--- src/rtl/neuron_mac_sequencer.sv ---
// Time-multiplexes one combinational wallace-tree adder across a layer of neurons:
// fetches a partial-product word per chunk, accumulates tree sums with saturation, emits one result per neuron.
module neuron_mac_sequencer #(
  parameter int unsigned N_INPUTS    = 4,
  parameter int unsigned WEIGHT_BITS = 3,
  parameter int unsigned INPUT_BITS  = 3,
  parameter int unsigned SUM_BITS    = 9,
  parameter int unsigned N_CHUNKS    = 4,
  parameter int unsigned N_NEURONS   = 8,
  parameter int unsigned ACC_BITS    = 12,
  parameter int unsigned BW_CONST    = 0,
  localparam int unsigned MW  = N_INPUTS * INPUT_BITS * WEIGHT_BITS,
  localparam int unsigned AW  = (N_NEURONS * N_CHUNKS > 1) ? $clog2(N_NEURONS * N_CHUNKS) : 1,
  localparam int unsigned NW  = (N_NEURONS > 1) ? $clog2(N_NEURONS) : 1,
  localparam int unsigned CW  = (N_CHUNKS > 1) ? $clog2(N_CHUNKS) : 1,
  localparam int unsigned BWW = SUM_BITS - INPUT_BITS
) (
  input  logic                   clk,
  input  logic                   rst,
  input  logic                   start,
  output logic                   busy,
  output logic                   done,
  output logic                   mem_rd_en,
  output logic [AW-1:0]          mem_addr,
  input  logic [MW-1:0]          mem_rdata,
  output logic [NW-1:0]          bias_addr,
  input  logic [WEIGHT_BITS-1:0] bias_rdata,
  output logic [MW-1:0]          tree_mult,
  output logic [WEIGHT_BITS-1:0] tree_bias,
  output logic [BWW-1:0]         tree_bw,
  input  logic [SUM_BITS-1:0]    tree_sum,
  output logic                   out_valid,
  input  logic                   out_ready,
  output logic [ACC_BITS-1:0]    out_data,
  output logic [NW-1:0]          out_neuron
);

  localparam logic [ACC_BITS-1:0] ACC_MAX = {1'b0, {(ACC_BITS-1){1'b1}}};
  localparam logic [ACC_BITS-1:0] ACC_MIN = {1'b1, {(ACC_BITS-1){1'b0}}};

  typedef enum logic [2:0] {IDLE, FETCH, LOAD, ACCUM, OUTPUT} state_t;

  state_t                 state, state_d;
  logic [NW-1:0]          neuron, neuron_d;
  logic [CW-1:0]          chunk, chunk_d;
  logic [ACC_BITS-1:0]    acc, acc_d, acc_sat;
  logic [ACC_BITS:0]      acc_sum;
  logic                   busy_d, done_d, mem_rd_en_d, out_valid_d;
  logic [AW-1:0]          mem_addr_d;
  logic [NW-1:0]          bias_addr_d, out_neuron_d;
  logic [MW-1:0]          tree_mult_d;
  logic [WEIGHT_BITS-1:0] tree_bias_d;
  logic [ACC_BITS-1:0]    out_data_d;

  assign tree_bw = BWW'(BW_CONST);

  // One guard bit catches overflow in either direction; clamp when it disagrees with the sign.
  always_comb begin
    acc_sum = {acc[ACC_BITS-1], acc}
            + {{(ACC_BITS + 1 - SUM_BITS){tree_sum[SUM_BITS-1]}}, tree_sum};
    if (acc_sum[ACC_BITS] != acc_sum[ACC_BITS-1])
      acc_sat = acc_sum[ACC_BITS] ? ACC_MIN : ACC_MAX;
    else
      acc_sat = acc_sum[ACC_BITS-1:0];
  end

  always_comb begin
    state_d      = state;
    neuron_d     = neuron;
    chunk_d      = chunk;
    acc_d        = acc;
    done_d       = 1'b0;
    mem_addr_d   = mem_addr;
    bias_addr_d  = bias_addr;
    tree_mult_d  = tree_mult;
    tree_bias_d  = tree_bias;
    out_data_d   = out_data;
    out_neuron_d = out_neuron;

    case (state)
      IDLE: begin
        // done is still high in the first IDLE cycle; a start then is treated as arriving while busy
        if (start && !done) begin
          state_d  = FETCH;
          neuron_d = '0;
          chunk_d  = '0;
          acc_d    = '0;
        end
      end
      FETCH: state_d = LOAD;
      LOAD: begin
        tree_mult_d = mem_rdata;
        tree_bias_d = (chunk == '0) ? bias_rdata : '0;
        state_d     = ACCUM;
      end
      ACCUM: begin
        acc_d = acc_sat;
        if (chunk == CW'(N_CHUNKS - 1)) begin
          state_d      = OUTPUT;
          out_data_d   = acc_sat;
          out_neuron_d = neuron;
        end else begin
          chunk_d = chunk + CW'(1);
          state_d = FETCH;
        end
      end
      OUTPUT: begin
        if (out_ready) begin
          if (neuron == NW'(N_NEURONS - 1)) begin
            state_d = IDLE;
            done_d  = 1'b1;
          end else begin
            neuron_d = neuron + NW'(1);
            chunk_d  = '0;
            acc_d    = '0;
            state_d  = FETCH;
          end
        end
      end
      default: state_d = IDLE;
    endcase

    // Registered strobes are derived from the state being entered.
    mem_rd_en_d = (state_d == FETCH);
    out_valid_d = (state_d == OUTPUT);
    busy_d      = (state_d != IDLE);
    if (state_d == FETCH) begin
      mem_addr_d  = AW'(neuron_d) * AW'(N_CHUNKS) + AW'(chunk_d);
      bias_addr_d = neuron_d;
    end
  end

  always_ff @(posedge clk) begin
    if (rst) begin
      state      <= IDLE;
      neuron     <= '0;
      chunk      <= '0;
      acc        <= '0;
      busy       <= 1'b0;
      done       <= 1'b0;
      mem_rd_en  <= 1'b0;
      mem_addr   <= '0;
      bias_addr  <= '0;
      tree_mult  <= '0;
      tree_bias  <= '0;
      out_valid  <= 1'b0;
      out_data   <= '0;
      out_neuron <= '0;
    end else begin
      state      <= state_d;
      neuron     <= neuron_d;
      chunk      <= chunk_d;
      acc        <= acc_d;
      busy       <= busy_d;
      done       <= done_d;
      mem_rd_en  <= mem_rd_en_d;
      mem_addr   <= mem_addr_d;
      bias_addr  <= bias_addr_d;
      tree_mult  <= tree_mult_d;
      tree_bias  <= tree_bias_d;
      out_valid  <= out_valid_d;
      out_data   <= out_data_d;
      out_neuron <= out_neuron_d;
    end
  end

endmodule
--- config.mk ---
export PLATFORM = asap7
export DESIGN_NAME = neuron_mac_sequencer
export DESIGN_NICKNAME = d
export VERILOG_FILES = /design/src/rtl/neuron_mac_sequencer.sv
export SDC_FILE = /design/constraint.sdc
export NUM_CORES = 1
export LEC_CHECK = 0
export ABC_AREA = 1
export BUFFER_PORTS_ARGS = -buffer_cell BUFx2_ASAP7_75t_R
export CAP_MARGIN = 0
export CORE_ASPECT_RATIO = 0.9
export CORE_MARGIN = 1
export CORE_UTILIZATION = 47
export CORNER = WC
export CTS_CLUSTER_DIAMETER = 5
export CTS_CLUSTER_SIZE = 40
export DETAILED_ROUTE_END_ITERATION = 16
export PLACE_DENSITY = 0.75
export SYNTH_ARGS = -nofsm -noshare
export SYNTH_HDL_FRONTEND = slang
export SYNTH_SLANG_ARGS = --single-unit
--- constraint.sdc ---
# times in ps, capacitances in fF
create_clock -name clk -period 1330 [get_ports clk]
set_clock_uncertainty 5 [all_clocks]
set_input_delay 199.5 -clock clk [delete_from_list [all_inputs] [get_ports clk]]
set_output_delay 199.5 -clock clk [all_outputs]
set_load 1 [all_outputs]
# ---- Word-level counts from Yosys, hierarchy flattened
# Index checks and enable logic that the tools add are counted.
dict set report word_totals {
  reg_bits 86
  input_bits 52
  output_inout_bits 72
  elab_cells 63
}
dict set report op_classes {
  add_sub_neg 4
  n_eq_ne 12
  muxes 22
  bitwise 2
  n_reduce_logical 9
}
# operator count
set ops {}
lappend ops {{$mux W12} 5}
lappend ops {{$pmux W12 S3} 1}
lappend ops {{$mux W3} 7}
lappend ops {{$pmux W3 S5} 1}
lappend ops {{$add A12 B9 Y13} 1}
lappend ops {{$eq A3 B3 Y1 const B} 3}
lappend ops {{$mux W2} 4}
lappend ops {{$eq A3 B1 Y1 const B} 2}
lappend ops {{$eq A3 B2 Y1 const B} 2}
lappend ops {{$ne A2 B2 Y1 const B} 3}
lappend ops {{$pmux W2 S3} 1}
lappend ops {{$pmux W3 S2} 1}
lappend ops {{$reduce_bool A3 Y1} 2}
lappend ops {{$add A5 B2 Y5} 1}
lappend ops {{$reduce_and A4 Y1} 1}
lappend ops {{$add A3 B1 Y3 const B} 1}
lappend ops {{$logic_not A3 Y1} 1}
lappend ops {{$reduce_or A3 Y1} 1}
lappend ops {{$add A2 B1 Y2 const B} 1}
lappend ops {{$eq A2 B2 Y1 const B} 1}
lappend ops {{$logic_not A2 Y1} 1}
lappend ops {{$mux W1} 2}
lappend ops {{$not A1 Y1} 2}
lappend ops {{$reduce_and A2 Y1} 1}
lappend ops {{3 further kinds} 3}

# ---- Depth between registers and ports, before layout
# Gate-level depths: netlist (run 1).
dict set report depth {
  ltp_word 5
  ltp_mapped 19
}

# ---- Worst setup path after synthesis (run 1)
# Ideal clock, no wire load.
dict set report synth_path {
  kind {input-to-reg}
  start {in tree_sum[0]}
  end {reg acc[3]}
  setup_ps 28.1
  arrival_ps 889.2
  required_ps 1296.9
  path_slack_ps 407.7
  cell_stages 18
  path_buffers 1
  cell_sequence {NAND2x1 > FAx1 > FAx1 > INVx1 > NAND2x1 > AOI21x1 > NAND2x1 > NAND2x1 > AO32x1 > BUFx2 > FAx1 > AND2x2 > INVx1 > OA21x2 > AO21x1 > AND2x2 > AO21x1 > AND2x2}
}
dict set report synth_between {
  elab_chain_cells 4
}
# item line
set synth_lines {}
lappend synth_lines {{from (decl)} 31} ;# input logic [SUM_BITS-1:0] tree_sum,
lappend synth_lines {{$add A12 B9 Y13 *} 60} ;# + {{(ACC_BITS + 1 - SUM_BITS){tree_sum[SUM_BITS-1]}}, tree_sum};
lappend synth_lines {{$mux W12 / $ne A1 B1 Y1 (equally long branches)} {62, 61}}
lappend synth_lines {{$mux W12 *} 61} ;# if (acc_sum[ACC_BITS] != acc_sum[ACC_BITS-1])
lappend synth_lines {{$pmux W12 S3 *} 80} ;# case (state)
lappend synth_lines {{to (signal assigned)} 138} ;# acc <= '0;
lappend synth_lines {{to (signal assigned)} 153} ;# acc <= acc_d;
lappend synth_lines {{to (decl)} 46} ;# logic [ACC_BITS-1:0] acc, acc_d, acc_sat;
# Every way passes the cells marked *; elsewhere a longest branch is shown, timed or not.
# A chain may end at the register's enable or synchronous reset.

# ---- Worst setup path after layout (run 1)
# Same ends and word-level chain as after synthesis.

==> metrics.txt, run 1 <==
R2R Setup Slk=464 ps; most frequent cells in the layout=BUFx2 (120), OA21x2 (103), INVx1 (96), DFFHQNx1 (82), NAND2x1 (26); Clk Tree Root Cell=BUFx4; port buffer count=between 100 and 150; Final min period=approximately 890 ps; most common cell after layout, fill and taps aside=BUFx2; Die Height=12.7 um; Final setup viols=0; first-pass GRT wire length=1.90 mm; vias=4327; worst path arrival time=between 900 and 1000 ps; setup TNS=0 ps; Synth cell types=34; largest net degree at the start of global routing=41; Final Hold Fails=0; pwr dens=around 2100 nW/um2; Die W=around 14 um; later-pin clock latency in the skew report=approximately 95 ps; Tcrit/Tclk final=67.1%; DIE AREA=approximately 180 um2; Cell Area, Synth=about 60 um2; starting density of the core=a little under half; critical path class=input pin to flop; CTS tree=done; total congestion overflow=0; simple logic cell fraction of the synthesized area=13.6%; Async S/R FF share, synth=0%; RSZ-0062 raised after global routing=false; area growth from synthesis to layout=18.9%; postcts setup bufs=0; Antenna Cells=0; All-Layer GR Usage=8.34%; DRC violations left=0; Max Clock Freq=~1100 MHz; Max Cap Viol=0; Detailed Routing Iterations Pass 1=2; row cnt=39; maximum net fanout on the critical path=7; complex-gate fraction of the synthesized area=between 30% and 40%; Max Buffers Root-to-Sink=2; # IOs=around 120; Yosys warning count=1; top_reg_cell synth=DFFHQNx1; Worst setup SP type=input pin; Hold/Removal Path Class=flop to flop; vias in the first global route=~4100; Hold-fix buffers, CTS=0; CTS Buf Count=9; Fillers=between 600 and 700; Synth Instances=approximately 500; Power Total=approximately 150 uW; H-tree depth=3; Seq/Total Area, Yosys=about 40%; final core utilization=between 50% and 60%; Critical Path Sink Type=flop; Final HPWL DP=between 800 and 900 um; final wirelength=about 1.2 mm; VDD IR max=between 0.7 and 0.8 mV; Clock transition at path regs=roughly 38 ps; status=finished clean; Rel. slew slack=just under 30%; syn avg cell area=between 0.1 and 0.15 um2; WL per Instance=between 1.5 and 2 um; synthesized-area fraction occupied by adder cells=~1.5%; Worst EP required=1396 ps; synthesized flop and latch total=82; LEAKAGE=~1 uW; DRT iter0 DRCs=approximately 110; Max Slew Vio Count=0; nets=between 600 and 700; main combinational cell family by area after synthesis=compound AO/OA/AOI/OAI gates; Sink Count=82; ANT nets after route=0; XOR/XNOR Fraction of Synth Area=roughly 2.4%; routed vias/inst=about 6.4; Core Footprint=about 120 um2; GPL Wtd Cong=0.569; Worst-Margin Slew=227 ps; PostCTS Resize Cnt=0; share of layout cells above drive strength 1=47.7%
kinds of logic after synthesis:
logic type | Yosys count
XOR/XNOR | 9
other | 1
AND/OR/NAND/NOR | 88
AO/OA/AOI/OAI | 172
flip-flops | 82
adder cells (fa/ha/maj) | 5
buffers and inverters | 138
path summary, 6_finish.rpt:
kind / from / end / cells past startpoint
hold / removal: out_data[9]$_SDFFE_PP0P_ / out_data[9]$_SDFFE_PP0P_ / 2
hold reg to reg: out_data[9]$_SDFFE_PP0P_ / out_data[9]$_SDFFE_PP0P_ / 2
setup / recovery: tree_sum[0] / acc[3]$_SDFFE_PP0P_ / 18
setup reg to reg: acc[0]$_SDFFE_PP0P_ / acc[3]$_SDFFE_PP0P_ / 18
power breakdown:
part	internal [uW]	switching (uW)
Combinational	16.5	16.5
Sequential	64.9	1.66
Clock	30.9	20.7
per-layer routing:
layer	track usage, %	wire length [um]
M2	19.5	485
M3	15.2	539
M4	3.06	110
M5	3.51	63
M6	0	0
M7	0	0
cell usage after synthesis (2+ instances only):
library cell	instances	area, um2
MAJx2	2	0.262
AND3x1	3	0.262
OAI21x1	12	1.40
OA21x2	103	10.5
AOI21x1	21	2.45
NOR2x1	21	1.84
AND2x2	24	2.10
BUFx2	34	2.48
INVx1	98	4.29
OA211x2	4	0.467
OR3x1	5	0.437
AO22x1	3	0.394
NAND3x1	3	0.481
NAND2x1	26	2.27
BUFx3	2	0.175
AO32x1	3	0.350
DFFHQNx1	82	23.9
FAx1	3	0.612
XOR2x2	5	0.802
INVx2	2	0.117
AO21x1	24	2.10
XNOR2x2	3	0.481
final cells by class:
type	count	area [um2]	share of cell area, %
inverters	102	4.59	6.49
clock buffers	14	2.51	3.54
well taps	78	2.27	3.21
repair buffers	119	8.68	12.3
multi-input cells	274	28.4	40.1
clock inverters	2	0.190	0.268
flip-flops and latches	82	23.9	33.8
tie cells	6	0.262	0.371
registers in the layout, summed over array words and instances, names as in the netlist:
name,flops
out_data,12
chunk,2
tree_bias,3
neuron,3
acc,12
out_valid,1
busy,1
mem_rd_en,1
state,2
tree_mult,36
out_neuron,3
mem_addr,5
done,1
metrics by stage:
stage | instances | hold slack, ps | worst slack, ps | area, um2
floorplan | 500 | 90.1 | 408 | 59.8
global placement | 661 | 92.8 | 359 | 68.1
detailed placement | 661 | 94.3 | 339 | 68.1
CTS | 677 | 94.3 | 443 | 70.8
global route | 677 | 96.5 | 408 | 70.8
finish | 677 | 93.7 | 438 | 70.8
critical path, cell delays in order:
cell	delay [ps]
BUFx2	26
NAND2x1	27
FAx1	58
FAx1	50
INVx1	32
NAND2x1	34
AOI21x1	31
NAND2x1	34
NAND2x1	24
AO32x1	53
FAx1	106
AND2x2	62
INVx1	60
OA21x2	49
AO21x1	30
AND2x2	31
AO21x1	22
AND2x2	28
No activity file was read; power rests on OpenSTA's default activity.
==> inputs of run 2 (changes only) <==
Settings changed: ABC_AREA 1 to 0, PLACE_DENSITY 0.75 to 0.77.
Clock period 1330 ps to 760 ps, I/O delays scaled along.
==> run 2 against run 1 <==
  * Total power grew 82%
  * Largest cell class unchanged
  * Critical endpoint is now out_data[0]$_SDFFE_PP0P_
  * Via count increased by 1.7%
  * Routed wire length rose by 1.8%
  * Final area is 2.3% higher
  * Clock-buffer cell count did not move
==> metrics.txt, run 2 <==
synthesized-area fraction occupied by adder cells=2.35% (+0.88 points); most frequent cell after synthesis=INVx1; largest area contributor in the netlist=DFFHQNx1; Seq pwr share=45.9% (+2.0 points); Critical Path Sink Type=flop; Cell Area, Synth=65.2 um2 (+9.4%); Synth cell types=42 (+24%); Clock transition at path regs=37 ps (about the same); Max Cap Viol=0 (unchanged); Final HPWL DP=931 um (+5.1%); Tcrit/Tclk final=between 90% and 100%; Final min period=around 750 ps; Worst setup SP type=flop; H-tree depth=3 (unchanged); ANT nets after route=0 (unchanged); final core utilization=52.9% (-3.9 points); Yosys warning count=1 (unchanged); VDD IR max=1.11 mV (+39%); All-Layer GR Usage=7.82% (-0.53 points); total congestion overflow=0 (unchanged); starting density of the core=47.6% (-0.22 points); status=finished clean; M3 Track Usage GR=13.9% (-1.3 points); most common cell after layout, fill and taps aside=BUFx2; synth cell count leaders=INVx1 (85), DFFHQNx1 (82), BUFx2 (64); first-pass GRT wire length=1.96 mm (+3.0%); simple logic cell fraction of the synthesized area=16.6% (+3.0 points); GRT busiest layer=M2; vias=4399 (+1.7%); DIE AREA=190 um2 (+8.0%); top_reg_cell synth=DFFHQNx1; Hold/Removal Path Class=input pin to flop; port buffer count=117 (unchanged); row cnt=41 (+5.1%); DRC violations left=0 (unchanged); Max Clock Freq=~1300 MHz; LEAKAGE=0.971 uW (-0.13%); Async S/R FF share, synth=0% (unchanged); Clk pwr share=25.2% (-8.8 points); pwr dens=3810 nW/um2 (+78%); dpl cells=662 (+0.15%); critical path class=flop to flop; Final Non-Filler Cells=681 (+0.59%); vias in the first global route=4212 (+2.5%); Rel. slew slack=8.62% (-21 points); Synth Instances=529 (+6.9%); nets=649 (unchanged); final wirelength=1.22 mm (+1.8%); CTS tree=done; NetSw=75.5 uW (+94%); Clk Tree Root Cell=BUFx4; complex-gate fraction of the synthesized area=22.2% (-7.9 points); CTS Buf Count=9 (unchanged); sw frac=27.3% (+1.7 points); Most flops, register=tree_mult; Internal Power=200 uW (+78%); Detailed Routing Iterations Pass 1=4 (+2); GRT M2 Usage=18.9% (-0.60 points); area growth from synthesis to layout=11.1%; largest net degree at the start of global routing=66 (+61%); PnR worst setup slack=13.6 ps (-424 ps); Seq/Total Area, Yosys=36.7% (-3.5 points); share of layout cells above drive strength 1=54.1% (+6.3 points); Core Footprint=137 um2 (+9.9%); Final setup viols=0 (unchanged); pre-CTS WS=-35.3 ps (-374 ps); WL per Instance=1.79 um (+1.2%); DRT iter0 DRCs=105 (-7.1%); Top Registers=tree_mult x36, acc x12, out_data x12; most frequent cells in the layout=BUFx2 (135), INVx1 (84), DFFHQNx1 (82), OA211x2 (56), OR2x2 (43); synthesized flop and latch total=82 (unchanged); Sink Count=82 (unchanged); RSZ-0062 raised after global routing=true; maximum net fanout on the critical path=6 (-1); Worst EP required=846 ps (-551 ps); Die Height=13.2 um (+3.9%); GPL Wtd Cong=0.556 (-2.3%); Die W=14.4 um (+3.9%); Cell Area, Placed=70.2 um2 (+3.1%); Final Hold Fails=0 (unchanged); top cell type's share of synthesized area=36.7% (-3.5 points); Multi-input gate area=29.8 um2 (+4.9%); later-pin clock latency in the skew report=92 ps (-4 ps); # IOs=124 (unchanged); syn avg cell area=0.123 um2 (+2.4%); Fillers=728 (+9.8%); Antenna Cells=0 (unchanged); worst path arrival time=832 ps (-127 ps); register area=23.9 um2 (unchanged); XOR/XNOR Fraction of Synth Area=4.52% (+2.1 points); largest cells by area after synthesis=DFFHQNx1 (37%), OA211x2 (10%), BUFx2 (7.2%); Max Buffers Root-to-Sink=2 (unchanged); routed vias/inst=6.46 (+1.1%); M4 Resource Use GR=2.79% (-0.27 points); Finished Cell Area=72.4 um2 (+2.3%); combinational share of power=28.9% (+6.7 points); main combinational cell family by area after synthesis=compound AO/OA/AOI/OAI gates; Max Slew Vio Count=0 (unchanged); max FFs per register=36 (unchanged); Worst-Margin Slew=292 ps (+65.9 ps)
run 2: cell types whose count changed in the layout (fill, tap and decap cells not counted), moves of 12 or more:
cell,change
INVx1,-12
BUFx2,+15
AOI21x1,-17
NOR2x1,-15
OA211x2,+52
OA21x2,-86
OR2x2,+42
run 2: logic make-up (layout without fill, tap and decap cells):
kind of cell,after synthesis,count (layout)
buffers and inverters,177,242
AOI/OAI and AO/OA,122,122
and+or+nand+nor,119,119
DFF,82,82
xor gates and xnor gates,18,18
adders and majority gates,10,10
other,1,6
run 2: final timing paths:
check | start | end | slack [ps] | depth (start not counted)
setup / recovery | acc[0]$_SDFFE_PP0P_ | out_data[0]$_SDFFE_PP0P_ | 14 | 15
hold / removal | out_ready | out_valid$_SDFF_PP0_ | 72 | 3
setup reg to reg | acc[0]$_SDFFE_PP0P_ | out_data[0]$_SDFFE_PP0P_ | 14 | 15
hold reg to reg | out_data[7]$_SDFFE_PP0P_ | out_data[7]$_SDFFE_PP0P_ | 82 | 1
run 2: timing repair:
item                       CTS  global route
pin swaps                    2             3
setup buffers                1             2
setup endpoints to repair    1            16
hold buffers                 0             0
gates resized for setup      0             1
run 2: power by group through the flow:
stage | clock network [uW] | logic, uW | registers [uW]
6_report | 69.8 | 79.8 | 127
5_1_grt | 73.6 | 84.3 | 127
4_1_cts | 70.6 | 80.2 | 127
3_5_place_dp | 0 | 79.7 | 131
3_3_place_gp | 0 | 78.9 | 131
2_1_floorplan | 0 | 71.8 | 131
run 2: critical path, cell delays in order, from the launching register on:
cell      delay, ps
DFFHQNx1         86
INVx1            22
NAND2x1          20
FAx1             56
FAx1             58
MAJx2            55
MAJx2            45
OA221x2          53
OA21x2           40
AOI21x1          25
FAx1             80
BUFx3            41
OR2x2            38
AO21x1           43
NAND2x1          16
OA211x2          60
run 2: layout make-up:
| class | instances | share of cell area, % |
|---|---|---|
| tap | 82 | 3.30 |
| inverter | 88 | 5.50 |
| clock buffer | 14 | 2.56 |
| tie | 6 | 0.362 |
| sequential | 82 | 33.0 |
| multi-input combinational | 269 | 41.1 |
| timing repair buffer | 138 | 13.9 |
| clock inverter | 2 | 0.201 |
run 2: through the flow:
stage	setup TNS [ps]	total power [uW]	hold WS (ps)
floorplan	-167	202	77.5
finish	0	276	71.9
global route	-221	285	66.9
detailed placement	-529	211	81.7
global placement	-261	210	81.1
CTS	0	278	70.1
run 2: routing by layer:
layer	wire length [um]	vias to the layer above	share of wire, %
M7	0	-	0
M6	0	0	0
M5	50	0	4.1
M4	141	65	12
M3	527	284	43
M2	498	2275	41
M1	-	1775	-
==> inputs of run 3 (changes only) <==
--- a/constraint.sdc
+++ b/constraint.sdc
@@ -4,3 +4,3 @@
 set_input_delay 114 -clock clk [delete_from_list [all_inputs] [get_ports clk]]
 set_output_delay 114 -clock clk [all_outputs]
-set_load 1 [all_outputs]
+set_load 5 [all_outputs]
==> run 3 against run 2 <==
  * Sequential cell count stayed put
  * Critical path depth unchanged
  * Die area unchanged
  * Register-to-register slack gained 4 ps
  * Combinational power is 24% higher
  * Non-clock buffer count fell by 3
  * Cell count fell by 0.44%
  * Critical path type unchanged
  * Critical endpoint unchanged
==> metrics.txt, run 3 (same netlist as run 2, synthesis figures left out) <==
Rel. slew slack=22.1% (+13 points); Hold-fix buffers, CTS=0 (unchanged); routed vias/inst=6.51 (+0.72%); row cnt=41 (unchanged); Final setup viols=0 (unchanged); Die Height=13.2 um (unchanged); Max Cap Viol=0 (unchanged); Tcrit/Tclk final=97.7% (-0.48 points); register area=23.9 um2 (unchanged); Buf/Inv on CP=2 (unchanged); Final Non-Filler Cells=678 (-0.44%); GPL Wtd Cong=0.559 (+0.47%); Clk pwr share=26.0% (+0.8 points); nets=646 (-0.46%); Clk Tree Root Cell=BUFx4; Fillers=703 (-3.4%); Worst setup SP type=flop; first-pass GRT wire length=1.94 mm (-0.97%); Core Footprint=137 um2 (unchanged); Critical Path Sink Type=flop; sw frac=31.1% (+3.8 points); combinational share of power=32.5% (+3.6 points); Final Hold Fails=0 (unchanged); DRC violations left=0 (unchanged); pwr dens=4190 nW/um2 (+9.9%); total congestion overflow=0 (unchanged); max FFs per register=36 (unchanged); maximum net fanout on the critical path=6 (unchanged); Most flops, register=tree_mult; CTS Buf Count=9 (unchanged); setup TNS=0 ps (unchanged); Final HPWL DP=925 um (-0.64%); Worst-Margin Slew=249 ps (-43.1 ps); Max Slew Vio Count=0 (unchanged); CTS tree=done; status=finished clean; starting density of the core=47.6% (unchanged); # IOs=124 (unchanged); dpl cells=661 (-0.15%); largest net degree at the start of global routing=50 (-24%); share of layout cells above drive strength 1=53.9% (-0.23 points); most used cell, CP=FAx1; NetSw=94.9 uW (+26%); Die W=14.4 um (unchanged); most frequent cells in the layout=BUFx2 (134), INVx1 (84), DFFHQNx1 (82), OA211x2 (56), OR2x2 (42); H-tree depth=3 (unchanged); later-pin clock latency in the skew report=93 ps (about the same); CP max stage delay=91 ps (+5 ps); Finished Cell Area=72.8 um2 (+0.44%); most common cell after layout, fill and taps aside=BUFx2; Cell Area, Placed=70.1 um2 (about the same); DRT iter0 DRCs=110 (+4.8%); final wirelength=1.21 mm (-0.41%); worst path arrival time=830 ps (-2 ps); VDD IR max=1.37 mV (+24%); critical path class=flop to flop; vias in the first global route=4150 (-1.5%); Power Total=305 uW (+10%); cell family with the largest share of critical-path delay=adder cells; Detailed Routing Iterations Pass 1=4 (unchanged); Internal Power=209 uW (+4.6%); area growth from synthesis to layout=11.6%; Multi-input gate area=29.9 um2 (+0.49%); LEAKAGE=0.980 uW (+0.90%); Final min period=743 ps (-3.65 ps); Clock transition at path regs=38 ps (+2 ps); All-Layer GR Usage=7.76% (-0.063 points); Seq pwr share=41.5% (-4.4 points); Top Registers=tree_mult x36, acc x12, out_data x12; Sink Count=82 (unchanged); Max Clock Freq=1350 MHz (+0.49%); vias=4411 (+0.27%); ANT nets after route=0 (unchanged); Max Buffers Root-to-Sink=2 (unchanged); port buffer count=117 (unchanged); DIE AREA=190 um2 (unchanged); Antenna Cells=0 (unchanged); final core utilization=53.1% (+0.23 points); slowest CP cell=DFFHQNx1; crit-path cells=INVx1 > NAND2x1 > FAx1 > FAx1 > MAJx2 > MAJx2 > OA221x2 > OA21x2 > AOI21x1 > FAx1 > BUFx3 > OR2x6 > AO21x1 > NAND2x1 > OA211x2; Hold/Removal Path Class=input pin to flop; WL per Instance=1.79 um (about the same); Worst EP required=847 ps (+2 ps); RSZ-0062 raised after global routing=true
## run 3: cell types whose count changed in the layout (fill, tap and decap cells not counted), sizes merged
cell  delta
INV      -1
BUF      -2
## run 3: repair_timing
| item | 4_1_cts | 5_1_grt |
|---|---|---|
| resized for setup | 0 | 5 |
| setup endpoints to repair | 0 | 17 |
| setup buffers | 0 | 1 |
| endpoints found under the hold margin | 0 | 0 |
## run 3: per-stage QoR
step / setup WS [ps] / hold slack (ps)
global route: -11.7 / 66.7
CTS: 4.87 / 67.8
global placement: -14.7 / 80.9
floorplan: -44.2 / 77.5
detailed placement: -24.0 / 81.1
finish: 17.3 / 68.6
## run 3: final timing paths
path                                                from                  endpoint  slack, ps  cells after the start
worst max-delay path                 acc[0]$_SDFFE_PP0P_  out_data[0]$_SDFFE_PP0P_         17                     15
worst min register to register  out_data[7]$_SDFFE_PP0P_  out_data[7]$_SDFFE_PP0P_         82                      1
worst min-delay path                           out_ready      out_valid$_SDFF_PP0_         69                      3
worst max register to register       acc[0]$_SDFFE_PP0P_  out_data[0]$_SDFFE_PP0P_         17                     15
## run 3: area by class of cell
type / instances / share of cell area (%)
clock buffers: 15 / 3.05
multi-input cells: 269 / 41.1
inverters: 88 / 5.47
clock inverters: 1 / 0.140
tie cells: 6 / 0.361
repair buffers: 135 / 13.7
flip-flops and latches: 82 / 32.9
well taps: 82 / 3.29
## run 3: worst reg2reg max path, delay by kind of cell (launching register included)
| family | cells | stage delay, ps |
|---|---|---|
| simple gates | 3 | 71 |
| buf+inv | 2 | 66 |
| flops | 1 | 91 |
| compound gates | 5 | 219 |
| fa+ha+maj | 5 | 291 |
## run 3: layer usage
layer / global-route usage (%) / vias up / wire length, um
M3: 13.9 / 259 / 532
M7: 0 / - / 0
M4: 2.08 / 70 / 116
M1: - / 1766 / -
M6: 0 / 0 / 0
M5: 3.42 / 0 / 61
M2: 18.8 / 2316 / 502
## run 3: power groups by stage
stage	sequential, uW	clock, uW	combinational [uW]
final	127	79.2	99.1
after global routing	127	82.9	104
after CTS	127	80.1	99.0
after detailed placement	131	0	98.7
after global placement	131	0	98.0
after floorplan	131	0	90.5
